$ cat src/rtl/cmd_frame_decoder_if.sv
// Frame bus between the channel synchronizer and the command decoder.
//   SyncData      16-bit frame, meaningful only while SyncDataLoad is high
//   SyncDataLoad  one-cycle frame-valid pulse
// Handshake: a frame transfers on every clk where SyncDataLoad=1; there is no
// back-pressure, so the receiver must accept every qualified frame.
// master: synchronizer side (drives), slave: decoder side (receives).
interface cmd_frame_decoder_if;
    logic [15:0] SyncData;
    logic        SyncDataLoad;

    modport master (output SyncData, output SyncDataLoad);
    modport slave  (input  SyncData, input  SyncDataLoad);
endinterface

$ cat src/rtl/cmd_frame_decoder.sv
// RD53A command frame decoder.
// Turns 16-bit frames into single-cycle command strobes plus payload fields.
// Ports:
//   clk, Reset       command clock, synchronous active-high reset
//   frm              frame bus (SyncData / SyncDataLoad)
//   Locked           channel lock; while low the decoder idles and ignores frames
//   ChipId           this chip's id for command addressing
//   ClrErrCnt        clears ErrCnt (wins over a same-cycle increment)
//   Trig*/Ecr/Bcr/Pulse/Cal/WrReg/RdReg strobes and fields, registered
//   ErrCnt           saturating decode-error count
//   fsm_state        debug view of the FSM (0=IDLE, 1=COLLECT)
module cmd_frame_decoder #(
    parameter int ERR_CNT_W = 8
) (
    input  logic                 clk,
    input  logic                 Reset,
    cmd_frame_decoder_if.slave   frm,
    input  logic                 Locked,
    input  logic [2:0]           ChipId,
    input  logic                 ClrErrCnt,
    output logic                 TrigValid,
    output logic [3:0]           TrigPattern,
    output logic [4:0]           TrigTag,
    output logic                 EcrStb,
    output logic                 BcrStb,
    output logic                 PulseStb,
    output logic [3:0]           PulseDur,
    output logic                 CalStb,
    output logic [14:0]          CalData,
    output logic                 WrRegStb,
    output logic                 RdRegStb,
    output logic [8:0]           RegAddr,
    output logic [15:0]          RegData,
    output logic [ERR_CNT_W-1:0] ErrCnt,
    output logic                 fsm_state
);
    typedef enum logic {IDLE = 1'b0, COLLECT = 1'b1} state_t;
    typedef enum logic [1:0] {CMD_PULSE, CMD_CAL, CMD_RDREG, CMD_WRREG} cmd_t;

    // {valid, value} for a data symbol
    function automatic logic [5:0] data_dec(input logic [7:0] b);
        case (b)
            8'h6A: return 6'h20; 8'h6C: return 6'h21; 8'h71: return 6'h22; 8'h72: return 6'h23;
            8'h74: return 6'h24; 8'h8B: return 6'h25; 8'h8D: return 6'h26; 8'h8E: return 6'h27;
            8'h93: return 6'h28; 8'h95: return 6'h29; 8'h96: return 6'h2A; 8'h99: return 6'h2B;
            8'h9A: return 6'h2C; 8'h9C: return 6'h2D; 8'hA3: return 6'h2E; 8'hA5: return 6'h2F;
            8'hA6: return 6'h30; 8'hA9: return 6'h31; 8'hAA: return 6'h32; 8'hAC: return 6'h33;
            8'hB1: return 6'h34; 8'hB2: return 6'h35; 8'hB4: return 6'h36; 8'hC3: return 6'h37;
            8'hC5: return 6'h38; 8'hC6: return 6'h39; 8'hC9: return 6'h3A; 8'hCA: return 6'h3B;
            8'hCC: return 6'h3C; 8'hD1: return 6'h3D; 8'hD2: return 6'h3E; 8'hD4: return 6'h3F;
            default: return 6'h00;
        endcase
    endfunction

    // Trigger pattern 1..15; 0 means "not a trigger symbol"
    function automatic logic [3:0] trig_dec(input logic [7:0] b);
        case (b)
            8'h2B: return 4'd1;  8'h2D: return 4'd2;  8'h2E: return 4'd3;  8'h33: return 4'd4;
            8'h35: return 4'd5;  8'h36: return 4'd6;  8'h39: return 4'd7;  8'h3A: return 4'd8;
            8'h3C: return 4'd9;  8'h4B: return 4'd10; 8'h4D: return 4'd11; 8'h4E: return 4'd12;
            8'h53: return 4'd13; 8'h55: return 4'd14; 8'h56: return 4'd15;
            default: return 4'd0;
        endcase
    endfunction

    state_t      state, state_n;
    cmd_t        cmd, cmd_n;
    logic [1:0]  cnt, cnt_n;      // payload frames received so far
    logic [29:0] pay, pay_n;
    logic        trig_n, ecr_n, bcr_n, pulse_n, cal_n, wr_n, rd_n, err_inc;
    logic [3:0]  trig_pat_n, pulse_dur_n;
    logic [4:0]  trig_tag_n, sym0;
    logic [14:0] cal_data_n;
    logic [8:0]  reg_addr_n;
    logic [15:0] reg_data_n;
    logic [5:0]  hi_d, lo_d;
    logic [3:0]  hi_t;
    logic [29:0] shifted;
    logic [1:0]  last_idx;
    logic        is_hdr;

    assign hi_d    = data_dec(frm.SyncData[15:8]);
    assign lo_d    = data_dec(frm.SyncData[7:0]);
    assign hi_t    = trig_dec(frm.SyncData[15:8]);
    assign shifted = {pay[19:0], hi_d[4:0], lo_d[4:0]};
    assign is_hdr  = (frm.SyncData == 16'h5A5A) || (frm.SyncData == 16'h5959) ||
                     (frm.SyncData == 16'h5C5C) || (frm.SyncData == 16'h6363) ||
                     (frm.SyncData == 16'h6666) || (frm.SyncData == 16'h6565);
    assign fsm_state = state;

    always_comb begin
        state_n     = state;
        cmd_n       = cmd;
        cnt_n       = cnt;
        pay_n       = pay;
        trig_n      = 1'b0;
        ecr_n       = 1'b0;
        bcr_n       = 1'b0;
        pulse_n     = 1'b0;
        cal_n       = 1'b0;
        wr_n        = 1'b0;
        rd_n        = 1'b0;
        err_inc     = 1'b0;
        trig_pat_n  = TrigPattern;
        trig_tag_n  = TrigTag;
        pulse_dur_n = PulseDur;
        cal_data_n  = CalData;
        reg_addr_n  = RegAddr;
        reg_data_n  = RegData;

        // Index of the final payload frame and the address symbol position
        // inside the assembled payload for the command being collected.
        case (cmd)
            CMD_PULSE: begin last_idx = 2'd0; sym0 = shifted[9:5];   end
            CMD_CAL:   begin last_idx = 2'd1; sym0 = shifted[19:15]; end
            CMD_RDREG: begin last_idx = 2'd1; sym0 = shifted[19:15]; end
            default:   begin last_idx = 2'd2; sym0 = shifted[29:25]; end
        endcase

        if (!Locked) begin
            state_n = IDLE;
            cnt_n   = 2'd0;
        end else if (frm.SyncDataLoad) begin
            if (is_hdr) begin
                // A new header always wins; an unfinished command is an error.
                if (state == COLLECT) err_inc = 1'b1;
                cnt_n = 2'd0;
                pay_n = '0;
                case (frm.SyncData)
                    16'h5A5A: begin ecr_n = 1'b1; state_n = IDLE; end
                    16'h5959: begin bcr_n = 1'b1; state_n = IDLE; end
                    16'h5C5C: begin cmd_n = CMD_PULSE; state_n = COLLECT; end
                    16'h6363: begin cmd_n = CMD_CAL;   state_n = COLLECT; end
                    16'h6565: begin cmd_n = CMD_RDREG; state_n = COLLECT; end
                    default:  begin cmd_n = CMD_WRREG; state_n = COLLECT; end
                endcase
            end else if (hi_t != 4'd0 && lo_d[5]) begin
                trig_n     = 1'b1;
                trig_pat_n = hi_t;
                trig_tag_n = lo_d[4:0];
            end else if (frm.SyncData == 16'h6969 || frm.SyncData == 16'h817E) begin
                // NOOP / SYNC: no effect, collection progress kept
            end else if (hi_d[5] && lo_d[5]) begin
                if (state == IDLE) begin
                    err_inc = 1'b1;
                end else begin
                    pay_n = shifted;
                    if (cnt == last_idx) begin
                        state_n = IDLE;
                        cnt_n   = 2'd0;
                        if (sym0[4] || (sym0[3:1] == ChipId)) begin
                            case (cmd)
                                CMD_PULSE: begin pulse_n = 1'b1; pulse_dur_n = shifted[3:0]; end
                                CMD_CAL:   begin cal_n = 1'b1; cal_data_n = shifted[14:0]; end
                                CMD_RDREG: begin rd_n = 1'b1; reg_addr_n = shifted[14:6]; end
                                default: begin
                                    // Long write (mode=1) is not supported
                                    if (sym0[0]) begin
                                        err_inc = 1'b1;
                                    end else begin
                                        wr_n       = 1'b1;
                                        reg_addr_n = shifted[24:16];
                                        reg_data_n = shifted[15:0];
                                    end
                                end
                            endcase
                        end
                    end else begin
                        cnt_n = cnt + 2'd1;
                    end
                end
            end else begin
                err_inc = 1'b1;
                state_n = IDLE;
                cnt_n   = 2'd0;
            end
        end
    end

    always_ff @(posedge clk) begin
        if (Reset) begin
            state       <= IDLE;
            cmd         <= CMD_PULSE;
            cnt         <= 2'd0;
            pay         <= '0;
            TrigValid   <= 1'b0;
            TrigPattern <= 4'd0;
            TrigTag     <= 5'd0;
            EcrStb      <= 1'b0;
            BcrStb      <= 1'b0;
            PulseStb    <= 1'b0;
            PulseDur    <= 4'd0;
            CalStb      <= 1'b0;
            CalData     <= 15'd0;
            WrRegStb    <= 1'b0;
            RdRegStb    <= 1'b0;
            RegAddr     <= 9'd0;
            RegData     <= 16'd0;
            ErrCnt      <= '0;
        end else begin
            state       <= state_n;
            cmd         <= cmd_n;
            cnt         <= cnt_n;
            pay         <= pay_n;
            TrigValid   <= trig_n;
            TrigPattern <= trig_pat_n;
            TrigTag     <= trig_tag_n;
            EcrStb      <= ecr_n;
            BcrStb      <= bcr_n;
            PulseStb    <= pulse_n;
            PulseDur    <= pulse_dur_n;
            CalStb      <= cal_n;
            CalData     <= cal_data_n;
            WrRegStb    <= wr_n;
            RdRegStb    <= rd_n;
            RegAddr     <= reg_addr_n;
            RegData     <= reg_data_n;
            if (ClrErrCnt)
                ErrCnt <= '0;
            else if (err_inc && !(&ErrCnt))
                ErrCnt <= ErrCnt + 1'b1;
        end
    end
endmodule

$ cat src/flat_wrapper.sv
// flat-port wrapper written by rule: the top's interface ports become plain ports
module cmd_frame_decoder_flat 
#(
    parameter int ERR_CNT_W = 8
)
  (clk, Reset, Locked, ChipId, ClrErrCnt, TrigValid, TrigPattern, TrigTag, EcrStb, BcrStb, PulseStb, PulseDur, CalStb, CalData, WrRegStb, RdRegStb, RegAddr, RegData, ErrCnt, fsm_state, frm_SyncData, frm_SyncDataLoad);
  cmd_frame_decoder_if frm_i ();
  input  logic clk;
  input  logic Reset;
  input  logic Locked;
  input  logic [2:0] ChipId;
  input  logic ClrErrCnt;
  output logic TrigValid;
  output logic [3:0] TrigPattern;
  output logic [4:0] TrigTag;
  output logic EcrStb;
  output logic BcrStb;
  output logic PulseStb;
  output logic [3:0] PulseDur;
  output logic CalStb;
  output logic [14:0] CalData;
  output logic WrRegStb;
  output logic RdRegStb;
  output logic [8:0] RegAddr;
  output logic [15:0] RegData;
  output logic [ERR_CNT_W-1:0] ErrCnt;
  output logic fsm_state;
  input wire logic [$bits(frm_i.SyncData)-1:0] frm_SyncData;
  input wire logic [$bits(frm_i.SyncDataLoad)-1:0] frm_SyncDataLoad;
  assign frm_i.SyncData = frm_SyncData;
  assign frm_i.SyncDataLoad = frm_SyncDataLoad;
  cmd_frame_decoder #(.ERR_CNT_W(ERR_CNT_W)) u_core (.clk(clk), .Reset(Reset), .frm(frm_i), .Locked(Locked), .ChipId(ChipId), .ClrErrCnt(ClrErrCnt), .TrigValid(TrigValid), .TrigPattern(TrigPattern), .TrigTag(TrigTag), .EcrStb(EcrStb), .BcrStb(BcrStb), .PulseStb(PulseStb), .PulseDur(PulseDur), .CalStb(CalStb), .CalData(CalData), .WrRegStb(WrRegStb), .RdRegStb(RdRegStb), .RegAddr(RegAddr), .RegData(RegData), .ErrCnt(ErrCnt), .fsm_state(fsm_state));
endmodule
$ cat config.mk
export PLATFORM = ihp-sg13g2
export DESIGN_NAME = cmd_frame_decoder_flat
export DESIGN_NICKNAME = d
export VERILOG_FILES = /design/src/rtl/cmd_frame_decoder_if.sv /design/src/rtl/cmd_frame_decoder.sv /design/src/flat_wrapper.sv
export SDC_FILE = /design/constraint.sdc
export NUM_CORES = 1
export LEC_CHECK = 0
export ABC_AREA = 0
export BUFFER_PORTS_ARGS = -buffer_cell sg13g2_buf_2
export CORE_AREA = 20 20 161 164
export CTS_CLUSTER_DIAMETER = 40
export DETAILED_ROUTE_END_ITERATION = 8
export DIE_AREA = 0 0 181 184
export HOLD_SLACK_MARGIN = 0.12
export PLACE_DENSITY = 0.95
export REMOVE_ABC_BUFFERS = 1
export SLEW_MARGIN = 25
export SYNTH_ARGS = -nofsm -noshare
export SYNTH_HDL_FRONTEND = slang
export SYNTH_SLANG_ARGS = --single-unit
$ cat constraint.sdc
create_clock -name clk -period 5.66 [get_ports clk]
set_input_delay 0.849 -clock clk [delete_from_list [all_inputs] [get_ports clk]]
set_output_delay 0.849 -clock clk [all_outputs]
set_load 0.02 [all_outputs]
Word level (Yosys, flattened, before mapping) --
Cells that the tools add are included.
Storage, ports and cells: register bits after elaboration 93, input bits 24, output and inout bits 69, word-level logic and storage cells 208
Cells by class: $add $sub $neg 2, equality and inequality tests 95, mux-type cells 45, bitwise operators 13, reduce and logical (&&, ||, !) cells 35
Operators by type and width (count):
- equality test 8 bit, second input constant | 54
- one-hot mux 6 bit (32 select lines) | 2
- equality test 8 x 7 -> 1 bit, second input constant | 16
- equality test 16 x 15 -> 1 bit, second input constant | 7
- 2-to-1 mux 20 bit | 5
- equality test 8 x 6 -> 1 bit, second input constant | 9
- one-hot mux 4 bit (15 select lines) | 1
- 2-to-1 mux 1 bit | 26
- AND reduction 11 bit | 2
- AND reduction 10 bit | 2
- one-hot mux 9 bit (2 select lines) | 1
- equality test 16 bit, second input constant | 1
- NOT 1 bit | 13
- OR reduction 13 bit | 1
- 2-to-1 mux 2 bit | 6
- AND reduction 4 bit | 3
- one-hot mux 5 bit (2 select lines) | 1
- OR reduction 10 bit | 1
- OR reduction 2 bit | 5
- 2-to-1 mux 9 bit | 1
- adder 8 x 1 -> 8 bit, second input constant | 1
- one-hot mux 2 bit (4 select lines) | 1
- AND reduction 8 bit | 1
- OR reduction 4 bit | 2
- 18 further kinds | 28

Depth between registers and ports, before layout --
Gate-level depths: netlist of run 1.
word-level depth 15, mapped depth 15, depth with buffers taken out 9

Least setup slack after synthesis of run 1 --
OpenSTA, ideal clock, no wires.
path type input port to flip-flop, start point in frm_SyncData[8], end point reg u_core.CalData[6], library setup time 122 ps, arrival time 2614 ps, required time 5538 ps, slack 2924 ps, cell stages on the path 12, buffers on the path 3, cells stage by stage buf_4 > inv_1 > mux2_1 > a21o_1 > a221oi_1 > mux2_1 > a221oi_1 > a22oi_1 > buf_4 > nor3_2 > buf_8 > mux2_1
On the way: cells in the longest elaborated chain, start to end 8, elaborated cells on any way between the ends 73, those cells by class eq/ne: 56; mux: 3; bitwise: 3; reduce/logical: 11
Ends and longest elaborated chain:
- start: declaration | line flat_wrapper.sv:28 | input wire logic [$bits(frm_i.SyncData)-1:0] frm_SyncData;
- branches (longest 8 deep; another with one-hot mux 6 bit (32 select lines))
- end signal: assignment | line cmd_frame_decoder.sv:213 | CalData <= cal_data_n;
- end: declaration | line cmd_frame_decoder.sv:29 | output logic [14:0] CalData,
Several ways; the timed one is not identified. A chain may end at the register's enable or synchronous reset.

Worst setup path after layout of run 1 --
start point in frm_SyncData[9], end point reg u_core.CalData[2]
On the way: cells in the longest elaborated chain, start to end 8, elaborated cells on any way between the ends 73, those cells by class eq/ne: 56; mux: 3; bitwise: 3; reduce/logical: 11
Ends and longest elaborated chain:
- branches (longest 7 deep; another with one-hot mux 6 bit (32 select lines))
- AND reduction 10 bit (no line) *
Every way passes the cells marked *.

==> metrics.cfg, run 1 <==
[status]
outcome = finished, violations left
violations = max-fanout violations

[layout]
nFillCells = 884
antenna_cells = 0
final_net_count = 1078
drive_above_1_share_pct = 11.3
multi_input_area_um2 = 6870
syn_to_final_growth_pct = 15.8
seq_area_um2 = 4560
final_cells = 1055
layout_common_cells = dfrbpq_1 (93), tiehi (93), buf_2 (92)

[power_and_ir_drop]
power.density_nw_per_um2 = 114
peakVddDrop_v = 0.00329
power_mw = 1.63
leakage_nw = 425

[floorplan]
die_height_um = 184
taps = 0
fp.dieW_um = 181
start_util_pct = 62.9
rows = 37
die-area_um2 = 33300
io_pins = 93
core_um2 = 19700

[worst_setup_path]
timing.critical_path.mode_cell = buf_1
crit_required_ps = 5830
end_kind = flip-flop
regToRegSetupSlack_ps = 3100
reg2reg_from = u_core.cmd[0]
path_cells = buf_2 > buf_1 > buf_1 > buf_1 > or2_1 > nor4_1 > or4_1 > nor4_2 > a21oi_2 > nor4_2 > a22oi_1 > nor3_2 > buf_1 > mux2_1
cpPeakStageDelay_ps = 390
rr_endpoint = u_core.CalData[2]
worst_setup_path_start_kind = input port
cp.arrival_ps = 3630
slowest_stage = nor3_2
criticalPathCategory = input port to flip-flop
cp_max_fo = 8
ff2ff_path_depth = 11

[clocking]
cts-hold-fix-buffers = 0
cts.sinks = 93
clkSlewWorstSetupHoldPaths_ps = 30
cts_resized = 0
cts_buffers = 17
htreeDepth = 4
clockBufferDepth = 2
cts_root_buffer = buf_8
cts_tree = built
clkLatencyLatePin_ps = 300
cts_setup_buffers = 0

[routing]
postRouteAntennaNets = 0
first_pass_iters = 5
vias = 7064
wl_per_cell_um = 27.7
routed_wl_mm = 29.3
drtIter0Drc = 572
viasPerCell = 6.70
drc = 0

[logic_synthesis]
synth_seq_area_share_pct = 36.8
ys_seq_elements = 93
ys_types = 35
synthCells = 861
ys_warn_count = 1
ys.flop_type = dfrbpq_1
syn_avg_cell_area_um2 = 14.4
syn_area_um2 = 12400

[timing]
timing.fmax_mhz = 289
drv_slew = 0
worstMarginPinSlew_ps = 512
fin_skew_ps = 5.12
rsz0062_at_grt = false
setup_viol_count_final = 0
min_period_ps = 3460
period_share_pct = 61.1
hold_viol_final = 0
slew_headroom_pct = 79.6
drv_fanout = 1
tns_ps = 0

[grt]
grt_use_total_pct = 11.7
grt_pass1_vias = 6646
grt_remaining_overflow = 0
grt_pass1_wl_mm = 45.1
antenna_found_initial = 0
grt_max_degree = 17

[min_path]
holdCritPathClass = flip-flop to flip-flop
holdPathStages = 2
hold-path-endpoint = u_core.TrigTag[0]
min_from = u_core.TrigTag[0]

[placement]
place_congestion = 0.579
post-dp-hpwl_mm = 22.3
portBuffers = 92
dp.cells = 1035

[run]
drv_cap = 0

-- worst max-delay path, delay by kind of cell --
| family | cells | cell delay [ps] |
|---|---|---|
| AOI/OAI and AO/OA | 2 | 350 |
| buffers and inverters | 5 | 880 |
| muxes | 1 | 230 |
| and+or+nand+nor | 6 | 1320 |
-- Yosys cell counts, types with 21 or more instances --
cell type,n,area [µm²]
o21ai_1,52,472
buf_1,41,298
nand2b_1,29,263
nor2_1,79,573
nand3_1,28,254
nor4_1,24,261
inv_1,21,114
and2_1,30,272
nand4_1,29,316
nor3_1,35,318
nor2b_1,86,780
a22oi_1,28,304
dfrbpq_1,93,4560
buf_2,21,191
nand2_1,50,363
a21oi_1,53,481
mux2_1,62,1120
-- state kept, by name, indices dropped and copies added (netlist names), 2 cells and up --
name / count
u_core.CalData: 15
u_core.ErrCnt: 8
u_core.PulseDur: 4
u_core.RegAddr: 9
u_core.RegData: 16
u_core.TrigPattern: 4
u_core.TrigTag: 5
u_core.cmd: 2
u_core.cnt: 2
u_core.pay: 20
-- worst max-delay path by stage --
stage	start	end	slack (ps)	depth (start not counted)
2_1_floorplan	frm_SyncData[9]	u_core.CalData[0]	2690	9
5_1_grt	frm_SyncData[9]	u_core.CalData[2]	2110	14
3_3_place_gp	frm_SyncData[9]	u_core.CalData[2]	2120	14
6_report	frm_SyncData[9]	u_core.CalData[2]	2200	14
4_1_cts	frm_SyncData[9]	u_core.CalData[2]	2300	14
3_5_place_dp	frm_SyncData[9]	u_core.CalData[0]	2000	14
-- layout make-up --
cell class / count / share of cell area, %
flip-flops and latches: 93 / 31.8
clock buffers: 17 / 5.23
tie cells: 93 / 4.71
clock inverters: 3 / 0.114
repair buffers: 163 / 9.42
multi-input cells: 665 / 47.9
inverters: 21 / 0.798
-- power by group --
group	switching [mW]	total (mW)	internal (mW)
Sequential	0.000272	0.890	0.890
Clock	0.199	0.623	0.424
Combinational	0.0815	0.119	0.0373
-- stage by stage --
step | instance area (µm²) | utilization [%] | setup WS [ps] | hold WS [ps]
final | 14300 | 72.8 | 2200 | 311
after global routing | 14300 | 72.8 | 2110 | 333
after CTS | 14300 | 72.8 | 2300 | 314
after detailed placement | 13600 | 68.9 | 2000 | 298
after global placement | 13600 | 68.9 | 2120 | 294
after floorplan | 12200 | - | 2690 | 288
-- metal layers --
metal / vias up / track usage [%] / wire length [µm]
Metal3: 418 / 16.8 / 12000
Metal4: 8 / 0.892 / 2280
Metal2: 3257 / 30.8 / 14900
Metal5: - / 0 / 30
Metal1: 3381 / - / -
-- kinds of logic (layout without fill, tap and decap cells) --
logic type,after synthesis,after routing,synth area share (%)
compound gates,156,156,12.7
xor+xnor,10,10,1.17
other cells,1,93,0.0587
flops,93,93,36.8
buf+inv,102,204,7.64
simple gates,437,437,32.5
mux,62,62,9.09
Note: power is estimated with default switching activity, not from simulation.
==> run 2: changes to the inputs <==
--- a/config.mk
+++ b/config.mk
@@ -5,14 +5,14 @@
 export SDC_FILE = /design/constraint.sdc
 export NUM_CORES = 1
 export LEC_CHECK = 0
-export ABC_AREA = 0
+export ABC_AREA = 1
 export BUFFER_PORTS_ARGS = -buffer_cell sg13g2_buf_2
-export CORE_AREA = 20 20 161 164
+export CORE_AREA = 20 20 164 167
 export CTS_CLUSTER_DIAMETER = 40
 export DETAILED_ROUTE_END_ITERATION = 8
-export DIE_AREA = 0 0 181 184
+export DIE_AREA = 0 0 184 187
 export HOLD_SLACK_MARGIN = 0.12
-export PLACE_DENSITY = 0.95
+export PLACE_DENSITY = 0.89
 export REMOVE_ABC_BUFFERS = 1
 export SLEW_MARGIN = 25
 export SYNTH_ARGS = -nofsm -noshare
==> constraint.sdc (replaced) <==
create_clock -name clk -period 3.05 [get_ports clk]
set_input_delay 0.4575 -clock clk [delete_from_list [all_inputs] [get_ports clk]]
set_output_delay 0.4575 -clock clk [all_outputs]
set_load 0.02 [all_outputs]
==> metrics.cfg, run 2 <==
[layout]
final_net_count = 1029  ; -4.5%
nFillCells = 1121  ; +27%
syn_to_final_growth_pct = 19.6
antenna_cells = 0  ; unchanged
finish.utilization_pct = 62.4  ; -10 points
final_common_cell = nand2_1
reg_top3 = u_core.pay x20, u_core.RegData x16, u_core.CalData x15
multi_input_area_um2 = 5150  ; -25%
layout_common_cells = nand2_1 (140), nor2_1 (110), dfrbpq_1 (93), tiehi (93), buf_2 (92)
largest_reg_flops = 20  ; unchanged
seq_area_um2 = 4560  ; unchanged
drive_above_1_share_pct = 24.3  ; +13 points
regMostFlops = u_core.pay

[worst_setup_path]
crit_required_ps = 3220  ; -2610 ps
worst-path-buf-inv = 4  ; -1
cpLargestDelayFamily = simple AND/OR/NAND/NOR gates
end_kind = flip-flop
cpPeakStageDelay_ps = 260  ; -130 ps
cp.arrival_ps = 2370  ; -1260 ps
slowest_stage = buf_1
criticalPathCategory = input port to flip-flop
cp_max_fo = 8  ; unchanged
path_cells = buf_2 > inv_4 > nor2_2 > nand2_2 > nand2_2 > o21ai_1 > nor2b_1 > nand2_2 > a221oi_1 > a21oi_2 > nand2_2 > buf_1 > buf_1 > nor2_1 > nor3_1
timing.critical_path.mode_cell = nand2_2
worst_setup_path_start_kind = input port

[power_and_ir_drop]
leakage_nw = 551  ; +30%
power_switching_share_pct = 15.7  ; -1.5 points
power_frac_clock_pct = 39.2  ; +1.0 points
power_frac_seq_pct = 56.3  ; +1.8 points
switchingPower_mw = 0.462  ; +65%
power.density_nw_per_um2 = 228  ; +100%
power.internal_mw = 2.47  ; +83%
share_comb_of_total_power_pct = 4.5  ; -2.8 points
peakVddDrop_v = 0.00399  ; +21%
power_mw = 2.94  ; +80%

[routing]
postRouteAntennaNets = 0  ; unchanged
vias = 5647  ; -20%
drtIter0Drc = 372  ; -35%
wl_metal3_mm = 9.24  ; -23%
highest_layer = Metal5
routed_wl_mm = 22.1  ; -24%
wl_per_cell_um = 22.0  ; -21%
viasPerCell = 5.61  ; -16%
drc = 0  ; unchanged
first_pass_iters = 6  ; +1
wl_metal2_mm = 11.7  ; -22%
wl_metal4_mm = 1.14  ; -50%

[timing]
fin_hold_ws_ps = 299  ; -12.0 ps
setup_viol_count_final = 0  ; unchanged
rsz0062_at_grt = false
drv_slew = 0  ; unchanged
drv_fanout = 1  ; unchanged
worst_slack_ps = 848  ; -1350 ps
hold_viol_final = 0  ; unchanged
tns_ps = 0  ; unchanged
min_period_ps = 2200
timing.fmax_mhz = 454
slew_headroom_pct = 78.9  ; -0.73 points
period_share_pct = 72.2
fin_skew_ps = 8.49  ; +3.37 ps
worstMarginPinSlew_ps = 530  ; +18.4 ps

[clocking]
cts_tree = built
cts_buffers = 17  ; unchanged
cts_resized = 0  ; unchanged
cts_root_buffer = buf_8
clkLatencyLatePin_ps = 300  ; about the same
cts.sinks = 93  ; unchanged
htreeDepth = 4  ; unchanged
clockBufferDepth = 2  ; unchanged
clkSlewWorstSetupHoldPaths_ps = 30  ; about the same
cts_setup_buffers = 0  ; unchanged
cts-hold-fix-buffers = 0  ; unchanged

[floorplan]
start_util_pct = 52.1  ; -11 points
die_height_um = 187  ; +1.6%
taps = 0  ; unchanged
rows = 38  ; +2.7%
io_pins = 93  ; unchanged
fp.dieW_um = 184  ; +1.7%
core_um2 = 20600  ; +4.8%
die-area_um2 = 34400  ; +3.3%

[min_path]
holdCritPathClass = flip-flop to flip-flop

[placement]
pre_cts_slack_ps = 594  ; -1410 ps
place_congestion = 0.519  ; -10%
portBuffers = 92  ; unchanged
post-dp-hpwl_mm = 18.2  ; -19%

[logic_synthesis]
netlist_top_cells_count = nand2_1 (140), nor2_1 (110), dfrbpq_1 (93)
synth.area.top_cells = dfrbpq_1 (42%), nand2_1 (9.5%), nor2_1 (7.4%)
syn_area_um2 = 10800  ; -13%
synthCells = 799  ; -7.2%
ys_seq_elements = 93  ; unchanged
syn_avg_cell_area_um2 = 13.5  ; -6.4%
netlist.area_leader.share_pct = 42.4  ; +5.6 points
synth_largest_area_cell = dfrbpq_1
ys.flop_type = dfrbpq_1
post-synth-top-count-cell = nand2_1
ys_types = 32  ; -8.6%
synth_seq_area_share_pct = 42.4  ; +5.6 points
ys_warn_count = 1  ; unchanged

[grt]
grt_max_degree = 17  ; unchanged
grt_pass1_vias = 5547  ; -17%
antenna_found_initial = 0  ; unchanged
grt_use_total_pct = 8.86  ; -2.8 points
grt_remaining_overflow = 0  ; unchanged
grt_pass1_wl_mm = 34.7  ; -23%

[run]
drv_cap = 0  ; unchanged

[status]
violations = max-fanout violations
outcome = finished, violations left

==> run 2: cell count changes in the layout (fill, tap and decap cells not counted), moves of 19 or more <==
cell	previous run	this run
nand2b_1	29	8
nand2_2	0	38
nor2b_1	86	15
mux2_1	62	0
nor2_2	0	48
nand2_1	50	140
nor3_2	3	22
nand4_1	29	8
nor4_1	24	3
a22oi_1	28	7
inv_1	24	84
buf_1	71	33
nor2_1	79	110
and2_1	30	7
==> run 2: cells by family (layout without fill, tap and decap cells) <==
| group | Yosys count | count (layout) | synth area share, % |
|---|---|---|---|
| other | 1 | 93 | 0.0675 |
| DFF | 93 | 93 | 42.4 |
| buffers and inverters | 132 | 247 | 9.60 |
| AOI/OAI and AO/OA | 109 | 109 | 9.62 |
| and+or+nand+nor | 464 | 464 | 38.3 |
==> run 2: cell type report <==
class | instances | area share, %
clock buffers | 17 | 5.83
clock inverters | 3 | 0.127
inverters | 102 | 4.95
multi-input cells | 573 | 40.1
flip-flops and latches | 93 | 35.4
tie cells | 93 | 5.25
repair buffers | 125 | 8.35
==> run 2: worst reg2reg max path, stage by stage, from the launching register on <==
cell      delay (ps)
dfrbpq_1         230
inv_1             60
nor2_1           240
nor2_1           120
inv_1            110
a22oi_1          110
nand2_1           70
nand2_1           50
nand2_1           40
nand3_1          130
a21oi_2          150
nand2_2          140
buf_1            190
buf_1            220
nor2_1           100
nor3_1            60
==> run 2: metrics by stage <==
step	instances	cell area (µm²)
CTS	1006	12900
floorplan	861	11000
finish	1006	12900
global placement	986	12100
global route	1006	12900
detailed placement	986	12100
==> run 2: layer usage <==
layer	vias to the layer above	track usage [%]
Metal5	-	0
Metal4	8	0
Metal3	226	13.3
Metal2	2488	23.5
Metal1	2925	-
==> run 2: worst paths after layout <==
kind,to,cells after the start,startpoint,slack [ps]
worst min register to register,u_core.ErrCnt[7],2,u_core.ErrCnt[7],300
worst min-delay path,u_core.ErrCnt[7],2,u_core.ErrCnt[7],300
worst max-delay path,u_core.CalData[3],15,frm_SyncData[9],850
worst max register to register,u_core.CalData[3],15,u_core.cmd[1],910
==> run 2: power groups by stage <==
stage | Clock, mW | Sequential [mW] | Combinational (mW)
floorplan | 0 | 1.67 | 0.0775
finish | 1.15 | 1.65 | 0.132
detailed placement | 0 | 1.67 | 0.128
CTS | 1.17 | 1.65 | 0.128
global route | 1.22 | 1.65 | 0.147
global placement | 0 | 1.67 | 0.125
==> run 3: changes to the inputs <==
--- a/config.mk
+++ b/config.mk
@@ -7,12 +7,12 @@
 export LEC_CHECK = 0
 export ABC_AREA = 1
 export BUFFER_PORTS_ARGS = -buffer_cell sg13g2_buf_2
-export CORE_AREA = 20 20 164 167
+export CORE_AREA = 20 20 158 161
 export CTS_CLUSTER_DIAMETER = 40
 export DETAILED_ROUTE_END_ITERATION = 8
-export DIE_AREA = 0 0 184 187
+export DIE_AREA = 0 0 178 181
 export HOLD_SLACK_MARGIN = 0.12
-export PLACE_DENSITY = 0.89
+export PLACE_DENSITY = 0.91
 export REMOVE_ABC_BUFFERS = 1
 export SLEW_MARGIN = 25
 export SYNTH_ARGS = -nofsm -noshare
==> constraint.sdc (replaced) <==
create_clock -name clk -period 2.1 [get_ports clk]
set_input_delay 0.315 -clock clk [delete_from_list [all_inputs] [get_ports clk]]
set_output_delay 0.315 -clock clk [all_outputs]
set_load 0.02 [all_outputs]
==> metrics.cfg, run 3 (same netlist as run 2, synthesis figures left out) <==
[status]
outcome = finished, violations left
violations = max-fanout violations

[clocking]
cts_resized = 0  ; unchanged
cts.sinks = 93  ; unchanged
cts_root_buffer = buf_4
clockBufferDepth = 2  ; unchanged
cts-hold-fix-buffers = 0  ; unchanged
cts_buffers = 17  ; unchanged
clkSlewWorstSetupHoldPaths_ps = 30  ; about the same
cts_setup_buffers = 0  ; unchanged
clkLatencyLatePin_ps = 340  ; +40 ps
cts_tree = built
htreeDepth = 4  ; unchanged

[grt]
grt_remaining_overflow = 0  ; unchanged
grt_use_total_pct = 9.05  ; +0.19 points
grt_pass1_wl_mm = 34.0  ; -2.0%
grt_max_degree = 17  ; unchanged
grt_pass1_vias = 5478  ; -1.2%
antenna_found_initial = 0  ; unchanged

[power_and_ir_drop]
power_frac_clock_pct = 27.9  ; -11 points
switchingPower_mw = 0.564  ; +22%
power.internal_mw = 3.03  ; +22%
leakage_nw = 438  ; -21%
power_switching_share_pct = 15.7  ; -0.030 points
peakVddDrop_v = 0.0119  ; +200%
power_frac_seq_pct = 66.8  ; +10 points
share_comb_of_total_power_pct = 5.3  ; +0.8 points
power.density_nw_per_um2 = 284  ; +24%

[layout]
drive_above_1_share_pct = 24.9  ; +0.60 points
antenna_cells = 0  ; unchanged
fin_area_um2 = 12700  ; -1.6%
nFillCells = 1002  ; -11%
layout_common_cells = nand2_1 (140), nor2_1 (110), buf_2 (98)
reg_top3 = u_core.pay x20, u_core.RegData x16, u_core.CalData x15
syn_to_final_growth_pct = 17.7
regMostFlops = u_core.pay
final_net_count = 1041  ; +1.2%
multi_input_area_um2 = 5150  ; unchanged
final_common_cell = nand2_1
seq_area_um2 = 4560  ; unchanged
largest_reg_flops = 20  ; unchanged

[timing]
worstMarginPinSlew_ps = 483  ; -47.4 ps
fin_skew_ps = 6.94  ; -1.56 ps
drv_slew = 0  ; unchanged
timing.fmax_mhz = 553
fin_hold_ws_ps = 176  ; -123 ps
rsz0062_at_grt = false
tns_ps = 0  ; unchanged
setup_viol_count_final = 0  ; unchanged
slew_headroom_pct = 80.7  ; +1.9 points
hold_viol_final = 0  ; unchanged
min_period_ps = 1810
drv_fanout = 1  ; unchanged
period_share_pct = 86.1

[routing]
first_pass_iters = 5  ; -1
highest_layer = Metal4
wl_metal4_um = 856  ; -25%
wl_metal3_mm = 8.83  ; -4.4%
postRouteAntennaNets = 0  ; unchanged
viasPerCell = 5.43  ; -3.3%
drtIter0Drc = 344  ; -7.5%
drc = 0  ; unchanged
vias = 5525  ; -2.2%
routed_wl_mm = 21.5  ; -2.6%
wl_per_cell_um = 21.2  ; -3.8%
wl_metal2_mm = 11.9  ; +1.2%

[placement]
place_congestion = 0.508  ; -2.0%
portBuffers = 92  ; unchanged
post-dp-hpwl_mm = 17.8  ; -1.9%
place_area_um2 = 12200  ; +1.2%

[run]
drv_cap = 0  ; unchanged

[worst_setup_path]
end_kind = flip-flop
crit_required_ps = 2300  ; -920 ps
cp.arrival_ps = 2000  ; -370 ps
criticalPathCategory = flip-flop to flip-flop
cp_max_fo = 7  ; -1
worst_setup_path_start_kind = flip-flop
regToRegSetupSlack_ps = 290  ; -620 ps

[floorplan]
taps = 0  ; unchanged
die_height_um = 181  ; -3.2%
core_um2 = 18700  ; -9.1%
rows = 36  ; -5.3%
die-area_um2 = 32200  ; -6.4%
start_util_pct = 57.3  ; +5.2 points
io_pins = 93  ; unchanged
fp.dieW_um = 178  ; -3.3%

[min_path]
holdCritPathClass = input port to flip-flop

## run 3: worst paths after layout
check / startpoint / endpoint / cells past startpoint
worst min register to register: u_core.ErrCnt[2] / u_core.ErrCnt[2] / 2
worst max register to register: u_core.cmd[0] / u_core.RegData[12] / 12
worst max-delay path: u_core.cmd[0] / u_core.RegData[12] / 12
worst min-delay path: Locked / u_core.cnt[1] / 3
## run 3: layout make-up
cell class,count,area share (%)
timing repair buffer,137,9.65
sequential,93,36.0
inverter,102,5.03
clock inverter,3,0.129
tie,93,5.33
multi-input combinational,573,40.7
clock buffer,17,3.10
## run 3: power groups by stage
stage,registers (mW),logic (mW),clock network (mW)
after CTS,2.40,0.187,1.02
after global placement,2.42,0.182,0
after detailed placement,2.42,0.186,0
final,2.40,0.191,1.00
after global routing,2.39,0.213,1.09
after floorplan,2.42,0.112,0
## run 3: stage by stage
stage	worst slack, ps	power, mW	util (%)	cells
3_3_place_gp	52.4	2.61	65.3	998
3_5_place_dp	-20.6	2.61	65.3	998
4_1_cts	307	3.61	67.5	1018
6_report	293	3.59	67.5	1018
5_1_grt	97.1	3.70	67.5	1018
2_1_floorplan	87.8	2.54	-	861
## run 3: per-layer routing
metal / global-route usage [%] / vias up
Metal1: - / 2957
Metal2: 23.9 / 2437
Metal3: 13.3 / 131
Metal4: 0.124 / 0
Metal5: 0 / -
## run 3: critical path, cell delays in order, from the launching register on
cell	delay, ps
dfrbpq_1	240
nand2_1	150
inv_1	150
nand2_1	80
o21ai_1	50
a22oi_1	120
inv_1	50
nand4_1	150
nor3_1	110
nor2b_2	210
buf_1	200
nor2_1	60
nor3_1	100
